## src/rtl/sr_tx.sv

```systemverilog
// rtl/sr_tx.sv - parallel-load serial shifter driving an external shift-register chain
module sr_tx #(
    parameter int WIDTH     = 8,
    parameter int CLKDIV    = 2,
    parameter int LSB_FIRST = 0
) (
    input  logic             i_clk,
    input  logic             i_rst_n,
    input  logic [WIDTH-1:0] i_data,
    input  logic             i_load,
    output logic             o_busy,
    output logic             o_sdo,
    output logic             o_sclk,
    output logic             o_done
);
    localparam int HW = $clog2(CLKDIV + 1);
    localparam int BW = $clog2(WIDTH + 1);

    localparam logic [0:0] ST_IDLE  = 1'b0;
    localparam logic [0:0] ST_SHIFT = 1'b1;

    localparam logic [HW-1:0] H_LAST = HW'(CLKDIV - 1);
    localparam logic [BW-1:0] B_LAST = BW'(WIDTH - 1);

    logic [0:0]       state_q, state_d;
    logic [HW-1:0]    hcnt_q, hcnt_d;
    logic [BW-1:0]    bcnt_q, bcnt_d;
    logic [WIDTH-1:0] shreg_q, shreg_d;
    logic             sclk_q, sclk_d;
    logic             sdo_q, sdo_d;
    logic             busy_q, busy_d;
    logic             done_q, done_d;
    logic [WIDTH-1:0] shreg_adv;

    always_comb begin
        state_d   = state_q;
        hcnt_d    = hcnt_q;
        bcnt_d    = bcnt_q;
        shreg_d   = shreg_q;
        sclk_d    = sclk_q;
        sdo_d     = sdo_q;
        busy_d    = busy_q;
        done_d    = 1'b0;
        // The bit on o_sdo is always the outgoing end of the register.
        shreg_adv = (LSB_FIRST != 0) ? (shreg_q >> 1) : (shreg_q << 1);

        case (state_q)
            ST_IDLE: begin
                if (i_load) begin
                    state_d = ST_SHIFT;
                    busy_d  = 1'b1;
                    shreg_d = i_data;
                    sdo_d   = (LSB_FIRST != 0) ? i_data[0] : i_data[WIDTH-1];
                    hcnt_d  = '0;
                    bcnt_d  = '0;
                    sclk_d  = 1'b0;
                end
            end
            ST_SHIFT: begin
                if (hcnt_q == H_LAST) begin
                    hcnt_d = '0;
                    if (!sclk_q) begin
                        sclk_d = 1'b1;
                    end else if (bcnt_q == B_LAST) begin
                        state_d = ST_IDLE;
                        busy_d  = 1'b0;
                        sclk_d  = 1'b0;
                        sdo_d   = 1'b0;
                        done_d  = 1'b1;
                        bcnt_d  = '0;
                        shreg_d = '0;
                    end else begin
                        sclk_d  = 1'b0;
                        shreg_d = shreg_adv;
                        sdo_d   = (LSB_FIRST != 0) ? shreg_adv[0] : shreg_adv[WIDTH-1];
                        bcnt_d  = bcnt_q + 1'b1;
                    end
                end else begin
                    hcnt_d = hcnt_q + 1'b1;
                end
            end
            default: begin
                state_d = ST_IDLE;
            end
        endcase
    end

    always_ff @(posedge i_clk or negedge i_rst_n) begin
        if (!i_rst_n) begin
            state_q <= ST_IDLE;
            hcnt_q  <= '0;
            bcnt_q  <= '0;
            shreg_q <= '0;
            sclk_q  <= 1'b0;
            sdo_q   <= 1'b0;
            busy_q  <= 1'b0;
            done_q  <= 1'b0;
        end else begin
            state_q <= state_d;
            hcnt_q  <= hcnt_d;
            bcnt_q  <= bcnt_d;
            shreg_q <= shreg_d;
            sclk_q  <= sclk_d;
            sdo_q   <= sdo_d;
            busy_q  <= busy_d;
            done_q  <= done_d;
        end
    end

    assign o_busy = busy_q;
    assign o_sdo  = sdo_q;
    assign o_sclk = sclk_q;
    assign o_done = done_q;
endmodule

```

## config.mk

```make
export PLATFORM = ihp-sg13g2
export DESIGN_NAME = sr_tx
export DESIGN_NICKNAME = d
export VERILOG_FILES = /design/src/rtl/sr_tx.sv
export SDC_FILE = /design/constraint.sdc
export NUM_CORES = 1
export LEC_CHECK = 0
export BUFFER_PORTS_ARGS = -buffer_cell sg13g2_buf_2
export CAP_MARGIN = 20
export CORE_AREA = 20 20 83 86
export CTS_CLUSTER_SIZE = 6
export DETAILED_ROUTE_END_ITERATION = 8
export DIE_AREA = 0 0 103 106
export GPL_ROUTABILITY_DRIVEN = 0
export GPL_TIMING_DRIVEN = 0
export HOLD_SLACK_MARGIN = 0.08
export SLEW_MARGIN = 20
export SYNTH_ARGS = -nofsm -noshare
export SYNTH_HDL_FRONTEND = slang
export SYNTH_SLANG_ARGS = --single-unit
```

## constraint.sdc

```tcl
create_clock -name i_clk -period 0.95 [get_ports i_clk]
set_input_delay 0.0475 -clock i_clk [delete_from_list [all_inputs] [get_ports i_clk]]
set_output_delay 0.0475 -clock i_clk [all_outputs]
set_load 0.01 [all_outputs]
```

==> impl_summary.md, run 1 <==
Detailed routing
The DRC violation count after routing is 0. The total wire length is between 2000 and 3000 um. The number of optimization iterations in the first detailed-route pass is 4. The detailed router placed ~690 vias in this run. In the routed layout, each cell is associated on average with a via count of approximately 6. Dividing the detail-routed wire length by the instance count gives around 25 um. Once detail routing completed, the nets flagged for antenna violations numbered 0. In this run, the number of DRC markers left after iteration 0 of detailed routing was 48.

Critical path
The required time of the critical path is approximately 1 ns. The origin of the critical flop-to-flop path is state_q. The worst register-to-register path ends at shreg_q[6]. The nature of the critical path endpoint is a flip-flop.

STA classifies the critical path startpoint as a flip-flop. At the worst endpoint, the arrival time is 0.96 ns. The highest net fanout along the worst path is 8. The worst register-to-register path has a depth of 6. The setup check on the worst reg-to-reg path leaves a slack of 0.05 ns. The setup path with the least slack is of type flip-flop to flip-flop.

CTS
The library cell used as clock root buffer is buf_2. The number of sinks handled by clock tree synthesis is 18. In this run the deepest clock path goes through 2 buffers. The CTS tree is done. The number of buffers created by CTS is 5.

The clock transition at the registers of the reported paths is around 0.06 ns. At the later pin of the worst-skew pair, clock insertion delay measures ~0.19 ns. The clock tree synthesis step divided the H-tree into 2 levels.

Final layout
The final non-filler cell area is 0.00178 mm2. In the layout the commonest cells are buf_2 (21), dfrbpq_1 (15), inv_1 (14). The library cell used most frequently in the layout, excluding fill and tap cells, is buf_2.

Once layout is complete, the utilization of the core stands at 0.471. The area added between synthesis and finish is 20.9%. The fraction of layout instances using a drive strength above 1 is 0.313.

The antenna diode instance count is 0. The total number of nets in the final design is roughly 130.

Synth
The synthesized netlist occupies a cell area of between 0.001 and 0.0015 mm2. The number of instances in the synthesized netlist is 85. Synthesis inferred 18 register bits. The warning count from the yosys run is 1. The synthesized netlist contains 21 unique library cells.

The average instance area after synthesis is between 15 and 20 um2. Of the synthesized area, sequential elements account for 0.600. The synthesized netlist net count is 96.

Worst hold path
The worst min-delay path startpoint is i_data[1]. The end of the worst hold path is shreg_q[1]. The number of stages on the worst hold path is 3. The tightest min-delay check is of the input port to flip-flop type.

STA
Setup total negative slack on the finished layout was measured at 0 ns. At the pin with the least slew margin, the transition time is around 0.24 ns. The final clock period utilization by the worst path is 0.945. For this run, the top clock speed supported by timing is 1.11 GHz. The final number of setup-violating endpoints is 0. The total count of hold-check failures in the final report was 0. The max-slew violation count is 0. After layout, the minimum clock period comes to 0.897 ns. The remaining max-slew budget at the tightest pin is 0.906. The max-fanout violation count is 0.

The setup skew after layout is 0.00386 ns.

Global route
The initial antenna violation count came to 0. The total overflow left after global routing is 0. Entering global routing, the biggest net connects 9 pins. The first-pass GRT wire length is between 4000 and 5000 um. The via count of the first global-routing pass is 764. Across every metal layer, demand over resource in global routing totals 0.0402.

Floorplan
For this design the top-level I/O count stands at 15. The die is 106 um tall. After floorplanning, the core was divided into 16 placement rows. The core footprint is between 0.003 and 0.004 mm2.

The die covers 0.0109 mm2. For this configuration, the core starts out at a cell density of 0.389. The die boundary width is 103 um. The flow inserted 0 tap cells.

Power
The analysis attributes to cell leakage a power of around 130 nW. Power spread over the standard cell area amounts to approximately 1400 mW/mm2. The worst vdd rail ir drop is between 7000 and 8000 uV.

Run status
The run finished with clean final reports.

Place
Summing all placed instances gives a cell area of around 0.0016 mm2. The HPWL after detailed placement is roughly 2100 um. The number of port buffers is 14.

Flow run
Across the run, the number of max-cap violations was 0.
[cell usage after synthesis]
cell type,n,area [um2]
nand3_1,6,54.4
inv_2,1,7.26
inv_1,12,65.3
buf_2,1,9.07
nand2_2,1,10.9
nor3_2,1,16.3
and3_1,1,12.7
o21ai_1,13,118
xor2_1,1,14.5
nand2_1,10,72.6
a21oi_1,2,18.1
dfrbpq_1,18,882
buf_4,1,14.5
nor2b_1,1,9.07
a21oi_2,1,14.5
nand4_1,1,10.9
nor3_1,1,9.07
and2_1,1,9.07
nor2_1,3,21.8
nor2b_2,1,12.7
a22oi_1,8,86.8
[stage by stage]
step / worst slack [ns] / power (W) / hold WS (ns) / cells
after floorplan: 0.171 / 0.00197 / 0.145 / 85
after global placement: 0.0451 / 0.00214 / 0.228 / 99
after detailed placement: -0.0748 / 0.00220 / 0.231 / 104
final: 0.0526 / 0.00254 / 0.0823 / 115
after global routing: -0.000542 / 0.00269 / 0.0850 / 115
after CTS: 0.00849 / 0.00251 / 0.0832 / 114
[registers in the layout, summed over array words and instances, names as in the netlist]
| register | flops |
|---|---|
| hcnt_q | 2 |
| state_q | 1 |
| o_done | 1 |
| o_sdo | 1 |
| o_busy | 1 |
| shreg_q | 7 |
| o_sclk | 1 |
| bcnt_q | 4 |
[routing by layer]
layer / wire (um) / vias up / track usage
Metal1: - / 360 / -
Metal2: 1600 / 325 / 0.107
Metal3: 1210 / 4 / 0.0609
Metal4: 11 / 0 / 0
Metal5: 0 / - / 0
[cell type report]
| cell class | instances | area [um2] |
|---|---|---|
| plain buffers | 2 | 23.6 |
| clock buffers | 5 | 45.4 |
| clock inverters | 2 | 10.9 |
| fillers | 241 | 2000 |
| inverters | 13 | 72.6 |
| multi-input cells | 52 | 510 |
| flip-flops and latches | 18 | 887 |
| repair buffers | 23 | 227 |
[worst max path at each step]
stage,start,endpoint,slack (ns),cells after the start
after floorplan,o_sclk,shreg_q[6],0.17,5
after global placement,bcnt_q[0],shreg_q[5],0.05,4
after detailed placement,hcnt_q[0],shreg_q[6],-0.07,6
after CTS,bcnt_q[0],shreg_q[6],0.008,4
after global routing,state_q,bcnt_q[3],-0.0005,6
final,state_q,shreg_q[6],0.05,6
[timing repair]
action                     CTS  global route
pin swaps                    0             3
hold buffers                 2             0
resized for setup            5             7
hold endpoints to repair     2             0
setup endpoints to repair   10            11
setup buffers                1             1
gates cloned                 0             0
[cell families after synthesis]
family / share of synthesized area
XOR/XNOR: 0.00988
AO/OA/AOI/OAI: 0.162
buffers and inverters: 0.0654
flip-flops: 0.600
AND/OR/NAND/NOR: 0.163
[report_power, final]
part           total (W)  internal, W  switching, W
clock network   0.000281     0.000111      0.000170
logic           0.000712     0.000315      0.000397
registers        0.00155      0.00142      0.000133
[worst max-delay path: stages, from the launching register on]
cell	delay (ns)
dfrbpq_2	0.22
and2_2	0.14
nand2_2	0.07
buf_4	0.09
buf_4	0.10
o21ai_1	0.05
a22oi_1	0.09
Note: power is estimated with default switching activity, not from simulation.
==> run 2: changes to the inputs <==
Settings changed: PLACE_DENSITY from default to 0.6.
==> run 2 against run 1 <==
  * Via count up 1.7%
  * Register-to-register slack hardly changed
  * Setup slack better by 0.0086 ns
  * Maximum frequency rose by 0.97%
  * Clock-buffer cell count stayed put
  * Sequential power barely moved
  * Power down 0.41%
  * Die area is the same
  * Hold slack better by 0.031 ns
  * Cell area is 6.6% higher
  * Critical endpoint is now shreg_q[3]
==> impl_summary.md, run 2 (synthesis results as in run 1) <==
STA
The max-slew violation count came to 0 (unchanged). The top achievable clock speed is 1.13 GHz (was 1.11 GHz). The final critical delay including setup and external delays is 0.889 ns (was 0.897 ns). The setup skew after layout came to 0.00935 ns (was 0.00386 ns). The total count of hold-check failures in the final report is 0 (unchanged). The final number of setup-violating endpoints is 0 (unchanged).

The total negative slack is 0 ns (unchanged). The transition time at the pin with the least slew margin came to 0.237 ns (about the same). The remaining max-slew budget at the tightest pin is 0.905 (was 0.906). The final clock period utilization by the worst path was 0.936 (was 0.945). The max-fanout violation count is 0 (unchanged).

The worst hold slack is 0.113 ns (was 0.0823 ns).

Floorplan
The vertical die dimension came to 106 um (unchanged). The number of tap cells inserted is 0 (unchanged). The starting utilization of the core area came to 0.389 (unchanged). The top-level I/O count is 15 (unchanged).

The number of cell rows came to 16 (unchanged). The area of the die is 0.0109 mm2 (unchanged). The die boundary width is 103 um (unchanged).

The core footprint is 0.00377 mm2 (unchanged).

Final layout
The fraction of layout instances using a drive strength above 1 is 0.266 (was 0.313). The leading cell type in the layout, fill and taps excluded is buf_2 (unchanged). The total number of nets in the final design is 135 (was 126). The area added between synthesis and finish is 28.9% (was 20.9%). The antenna diode instance count is 0 (unchanged). The final non-filler cell area came to 0.00189 mm2 (was 0.00178 mm2).

The number of flip-flops in the largest register is 7 (unchanged). Largest registers ranked by flip-flop count: shreg_q (7), bcnt_q (4), hcnt_q (2) (unchanged). The largest register by flop count is shreg_q (unchanged).

Commonest cells after routing, fill and taps aside: buf_2 (20), dfrbpq_1 (16), inv_1 (14) (was buf_2 (21), dfrbpq_1 (15), inv_1 (14)). The number of cells in the finished layout apart from fillers came to 124 (was 115).

Detailed routing
The per-cell via count in the routed design is 5.65 (was 5.99). The number of optimization iterations in the first detailed-route pass is 4 (unchanged). The per-cell routed wire length came to 21.3 um (was 24.6 um). The detailed-route via count is 701 (was 689). The number of routed nets with antenna violations was 0 (unchanged).

The total wire length was 2640 um (was 2830 um). The detailed-routed wire length on Metal4 is 30 um (was 11 um). The Metal3 wire length is 1100 um (was 1210 um).

The number of violations reported at the end of detailed-routing iteration 0 was 41 (was 48). The routed length on Metal2 is 1510 um (was 1600 um). The DRC violation count after routing is 0 (unchanged).

Power
The worst vdd rail ir drop is 9740 uV (was 7940 uV). The cell-internal power is 0.00186 W (was 0.00184 W). The leakage power came to 128 nW (was 132 nW). The part of the total power dissipated in sequential elements is 0.604 (was 0.610).

The total power per unit cell area was 1340 mW/mm2 (was 1430 mW/mm2). The part of the total power dissipated in combinational logic is 0.285 (was 0.280). The switching share of power was 0.266 (was 0.275). The post-layout total power is 0.00253 W (was 0.00254 W). The clock power share came to 0.111 (was 0.110). The switching power summed over all nets is 0.000673 W (was 0.000700 W).

Global route
The global-route total usage across every layer is 0.0366 (was 0.0402). The via count of the first global-routing pass is 717 (was 764). The first-pass GRT wire length is 4260 um (was 4660 um). The largest net degree at the start of global routing is 9 (unchanged). The initial antenna violation count is 0 (unchanged). The total congestion overflow after global routing is 0 (unchanged).

CTS
The clock transition at the registers of the reported paths was 0.06 ns (about the same). The CTS tree was done (unchanged). The H-tree depth is 2 (unchanged). The number of sinks handled by clock tree synthesis is 18 (unchanged).

The maximum buffer depth of the clock tree is 2 (unchanged). The clock latency reported for the late side of the worst-skew pair is 0.19 ns (about the same). The number of buffers created by CTS is 5 (unchanged).

The library cell used as clock root buffer is buf_2 (unchanged).

Place
The cell total after placement is 103 (was 104). The number of port buffers came to 14 (unchanged). The post-detailed-placement cell area came to 0.00163 mm2 (about the same).

The placed wire-length estimate is 1870 um (was 2080 um).

Critical path
The highest net fanout along the worst path is 8 (unchanged). The buffering stage count on the worst path with inverters included is 1 (was 2). The critical path's top delay family is compound AO/OA/AOI/OAI gates (was flip-flops). The category of the most critical setup path was flip-flop to flip-flop (unchanged).

The arrival time at the worst endpoint is 0.95 ns (was 0.96 ns). The sort of element at the start of the critical path is a flip-flop (unchanged). The nature of the critical path endpoint is a flip-flop (unchanged).

The required time of the critical path was 1.01 ns (about the same). The maximum cell stage delay along the critical path is 0.22 ns (about the same). Cell breakdown of the critical path: nor2b_2 -> buf_1 -> a21oi_2 -> a22oi_1 (was and2_2 -> nand2_2 -> buf_4 -> buf_4 -> o21ai_1 -> a22oi_1). The worst-path cell with the longest stage delay is dfrbpq_1 (was dfrbpq_2).

Run status
Result of the run: complete, no violations (unchanged).

Flow run
The count of max-cap constraint violations was 0 (unchanged).

Worst hold path
The kind of path behind the tightest hold check is input port to flip-flop (unchanged).
run 2: cell types whose count changed in the layout (fill, tap and decap cells not counted):
cell           delta
dfrbpq_2          -1
nor3_1            +1
dlygate4sd3_1     +7
buf_2             -1
dfrbpq_1          +1
buf_1             +3
nor3_2            -1
run 2: path summary, 6_finish.rpt:
path | from | endpoint | slack, ns | cells past startpoint
worst max-delay path | hcnt_q[0] | shreg_q[3] | 0.06 | 4
worst min-delay path | i_data[6] | shreg_q[6] | 0.11 | 3
worst max register to register | hcnt_q[0] | shreg_q[3] | 0.06 | 4
worst min register to register | hcnt_q[1] | hcnt_q[1] | 0.29 | 2
max in group asynchronous | i_rst_n | bcnt_q[0] | 0.24 | 3
min in group asynchronous | i_rst_n | o_done | 0.41 | 2
run 2: layout make-up:
class | instances | area [um2]
Buffer | 2 | 23.6
Clock buffer | 5 | 45.4
Clock inverter | 2 | 10.9
Fill cell | 226 | 1880
Inverter | 13 | 72.6
Multi-Input combinational cell | 52 | 503
Sequential cell | 18 | 885
Timing Repair Buffer | 32 | 354
run 2: what timing repair did:
action                                  CTS  global route
endpoints found under the setup margin    9             9
hold buffers                              8             1
setup buffers                             1             4
endpoints found under the hold margin    10             1
gates cloned                              0             0
resized for setup                         4             5
run 2: tightest hold or removal path: stages:
cell,delay [ns]
buf_2,0.06
o21ai_1,0.10
a22oi_1,0.07
run 2: routing by layer:
metal | up-vias | global-route usage | part of all wire
Metal5 | - | 0 | 0
Metal4 | 0 | 0.000460 | 0.011
Metal3 | 8 | 0.0566 | 0.42
Metal2 | 311 | 0.0952 | 0.57
Metal1 | 382 | - | -
run 2: through the flow:
step | util | setup WS (ns)
after global placement | 0.423 | 0.0457
final | 0.502 | 0.0612
after detailed placement | 0.431 | -0.0380
after global routing | 0.502 | -0.00836
after CTS | 0.484 | 0.0241
after floorplan | - | 0.171
run 2: power by group through the flow:
stage | sequential [W] | combinational, W | clock [W]
after floorplan | 0.00153 | 0.000439 | 0
after global placement | 0.00154 | 0.000602 | 0
after detailed placement | 0.00155 | 0.000623 | 0
after CTS | 0.00153 | 0.000669 | 0.000291
after global routing | 0.00155 | 0.000811 | 0.000313
final | 0.00153 | 0.000722 | 0.000281
==> run 3: changes to the inputs <==
--- a/config.mk
+++ b/config.mk
@@ -21 +21,2 @@
 export SYNTH_SLANG_ARGS = --single-unit
+export TNS_END_PERCENT = 5
==> constraint.sdc (replaced) <==
create_clock -name i_clk -period 0.95 [get_ports i_clk]
set_input_delay 0.19 -clock i_clk [delete_from_list [all_inputs] [get_ports i_clk]]
set_output_delay 0.19 -clock i_clk [all_outputs]
set_load 0.01 [all_outputs]
==> run 3 against run 2 <==
  * Sequential share of layout area increased by 4.4 points
  * Utilization decreased by 4.3 points
  * Clock power about the same
  * Clock skew is 0.00058 ns higher
  * Maximum frequency down 5.4%
  * Final cell count decreased by 8.9%
  * Register-to-register slack got worse by 0.05 ns
  * Non-clock buffer count fell by 11
  * Routed wire length about the same
  * Cell area fell by 8.5%
  * Critical endpoint is now shreg_q[6]
  * Largest power group unchanged
==> impl_summary.md, run 3 (synthesis results as in run 1) <==
Floorplan
The die boundary width was 103 um (unchanged). The starting utilization of the core area came to 0.389 (unchanged). The number of cell rows is 16 (unchanged). The area of the die came to 0.0109 mm2 (unchanged).

The top-level I/O count came to 15 (unchanged). The core footprint was 0.00377 mm2 (unchanged). The vertical die dimension is 106 um (unchanged). The number of tap cells inserted is 0 (unchanged).

STA
The final critical delay including setup and external delays was 0.940 ns (was 0.889 ns). The max-fanout violation count is 0 (unchanged). The transition time at the pin with the least slew margin was 0.250 ns (was 0.237 ns). The final number of setup-violating endpoints is 0 (unchanged). The worst hold slack is 0.168 ns (was 0.113 ns).

The remaining max-slew budget at the tightest pin came to 0.900 (was 0.905). The final clock period utilization by the worst path is 0.989 (was 0.936). The setup skew after layout was 0.00993 ns (was 0.00935 ns). The max-slew violation count came to 0 (unchanged). The total count of hold-check failures in the final report is 0 (unchanged). The top achievable clock speed was 1.06 GHz (was 1.13 GHz).

Worst hold path
The kind of path behind the tightest hold check is input port to flip-flop (unchanged). The worst min-delay path startpoint was i_data[0] (was i_data[6]). The end of the worst hold path is shreg_q[0] (was shreg_q[6]). The number of stages on the worst hold path is 3 (unchanged).

Final layout
The number of filler cells placed in the layout was 241 (was 226). The area occupied by registers is 885 um2 (unchanged). The fraction of layout instances using a drive strength above 1 is 0.292 (was 0.266).

The leading cell type in the layout, fill and taps excluded is buf_2 (unchanged). The area added between synthesis and finish is 17.9% (was 28.9%). The total area of multi-input combinational cells is 503 um2 (unchanged). The number of cells in the finished layout apart from fillers is 113 (was 124). The antenna diode instance count is 0 (unchanged). The total number of nets in the final design is 124 (was 135). The largest register by flop count is shreg_q (unchanged). The number of flip-flops in the largest register is 7 (unchanged).

Commonest cells after routing, fill and taps aside: buf_2 (20), dfrbpq_1 (16), inv_1 (14) (unchanged). Largest registers ranked by flip-flop count: shreg_q (7), bcnt_q (4), hcnt_q (2) (unchanged).

Detailed routing
The Metal3 wire length is 1070 um (was 1100 um). The number of optimization iterations in the first detailed-route pass is 4 (unchanged). The per-cell routed wire length is 23.4 um (was 21.3 um). The detailed-routed wire length on Metal4 is 55 um (was 30 um). The per-cell via count in the routed design is 5.90 (was 5.65). The number of routed nets with antenna violations was 0 (unchanged). The routed length on Metal2 came to 1520 um (was 1510 um). The DRC violation count after routing is 0 (unchanged).

The total wire length came to 2640 um (about the same). The number of violations reported at the end of detailed-routing iteration 0 came to 43 (was 41). The detailed-route via count is 667 (was 701).

CTS
The number of buffers created by CTS came to 5 (unchanged). The H-tree depth is 2 (unchanged). The CTS tree is done (unchanged).

The count of hold-fix buffers inserted at cts is 0 (was 8). The clock transition at the registers of the reported paths is 0.06 ns (about the same). The number of sinks handled by clock tree synthesis is 18 (unchanged).

The clock latency reported for the late side of the worst-skew pair is 0.19 ns (about the same). The library cell used as clock root buffer is buf_2 (unchanged). The maximum buffer depth of the clock tree is 2 (unchanged).

Run status
Result of the run: complete, no violations (unchanged).

Critical path
The nature of the critical path endpoint was a flip-flop (unchanged). The required time of the critical path came to 1.00 ns (was 1.01 ns). The category of the most critical setup path is flip-flop to flip-flop (unchanged). The maximum cell stage delay along the critical path is 0.22 ns (about the same). The buffering stage count on the worst path with inverters included was 1 (unchanged).

The critical path's top delay family is compound AO/OA/AOI/OAI gates (unchanged). The worst-path cell with the longest stage delay is dfrbpq_1 (unchanged). The origin of the critical flop-to-flop path is hcnt_q[0] (unchanged). The reg-to-reg setup timing slack is 0.01 ns (was 0.06 ns). The path depth of the worst reg2reg path is 4 (unchanged). The arrival time at the worst endpoint came to 0.99 ns (was 0.95 ns). Cell breakdown of the critical path: nor2b_2 -> buf_1 -> a21oi_2 -> a22oi_1 (unchanged). The sort of element at the start of the critical path is a flip-flop (unchanged). The highest net fanout along the worst path is 8 (unchanged). The endpoint of the lowest-slack register-to-register path was shreg_q[6] (was shreg_q[3]).

Global route
The highest-utilization routing layer at the global route stage is Metal2 (unchanged). The largest net degree at the start of global routing is 9 (unchanged). The first-pass GRT wire length is 4050 um (was 4260 um). The via count of the first global-routing pass came to 674 (was 717). The initial antenna violation count is 0 (unchanged). The Metal4 global-route usage was 0.000460 (unchanged). The Metal2 layer usage reported by global route is 0.0906 (was 0.0952). The Metal3 routing resource usage after global routing is 0.0546 (was 0.0566). The global-route total usage across every layer was 0.0351 (was 0.0366). The total congestion overflow after global routing came to 0 (unchanged).

Power
The total power per unit cell area is 1450 mW/mm2 (was 1340 mW/mm2). The worst vdd rail ir drop is 9490 uV (was 9740 uV). The leakage power is 134 nW (was 128 nW).

Place
The placed wire-length estimate came to 1870 um (unchanged). The cell total after placement is 103 (unchanged). The number of port buffers came to 14 (unchanged).

Flow run
The count of max-cap constraint violations is 0 (unchanged).
## run 3: layout make-up
class,instances,area share
timing repair buffer,21,0.111
buffer,2,0.0136
multi-input combinational,52,0.290
clock buffer,5,0.0262
sequential,18,0.511
inverter,13,0.0419
clock inverter,2,0.00628
## run 3: worst register-to-register path: stages (launching register included)
cell and delay [ns]:
dfrbpq_1 0.22, nor2b_2 0.14, buf_1 0.14, a21oi_2 0.16
a22oi_1 0.14
## run 3: report_power, final
group / internal [W] / switching [W]
registers: 0.00141 / 0.000124
clock network: 0.000111 / 0.000171
logic: 0.000304 / 0.000382
total: 0.00183 / 0.000677
## run 3: routing by layer
| layer | vias to the layer above | share of wire |
|---|---|---|
| Metal2 | 292 | 0.57 |
| Metal3 | 18 | 0.40 |
| Metal1 | 357 | - |
| Metal4 | 0 | 0.021 |
| Metal5 | - | 0 |
## run 3: worst max-delay path by stage
stage / start / end / slack [ns] / cells after the start
detailed placement: i_load / shreg_q[1] / -0.04 / 6
global placement: bcnt_q[0] / shreg_q[1] / 0.05 / 4
global route: hcnt_q[0] / shreg_q[6] / -0.04 / 4
CTS: state_q / o_sdo / 0.02 / 6
floorplan: o_sclk / shreg_q[6] / 0.17 / 5
finish: hcnt_q[0] / shreg_q[6] / 0.01 / 4
## run 3: timing repair
action                     4_1_cts  5_1_grt
setup endpoints to repair        9        9
setup buffers                    1        2
resized for setup                4        5
## run 3: stage by stage
stage	utilization	setup TNS [ns]	setup slack, ns	power (W)	cell area, um2
finish	0.459	0	0.0105	0.00250	1730
global route	0.459	-0.0512	-0.0378	0.00265	1730
CTS	0.450	0	0.0241	0.00247	1700
floorplan	-	0	0.171	0.00197	1470
global placement	0.423	0	0.0457	0.00215	1600
detailed placement	0.431	-0.269	-0.0390	0.00218	1630
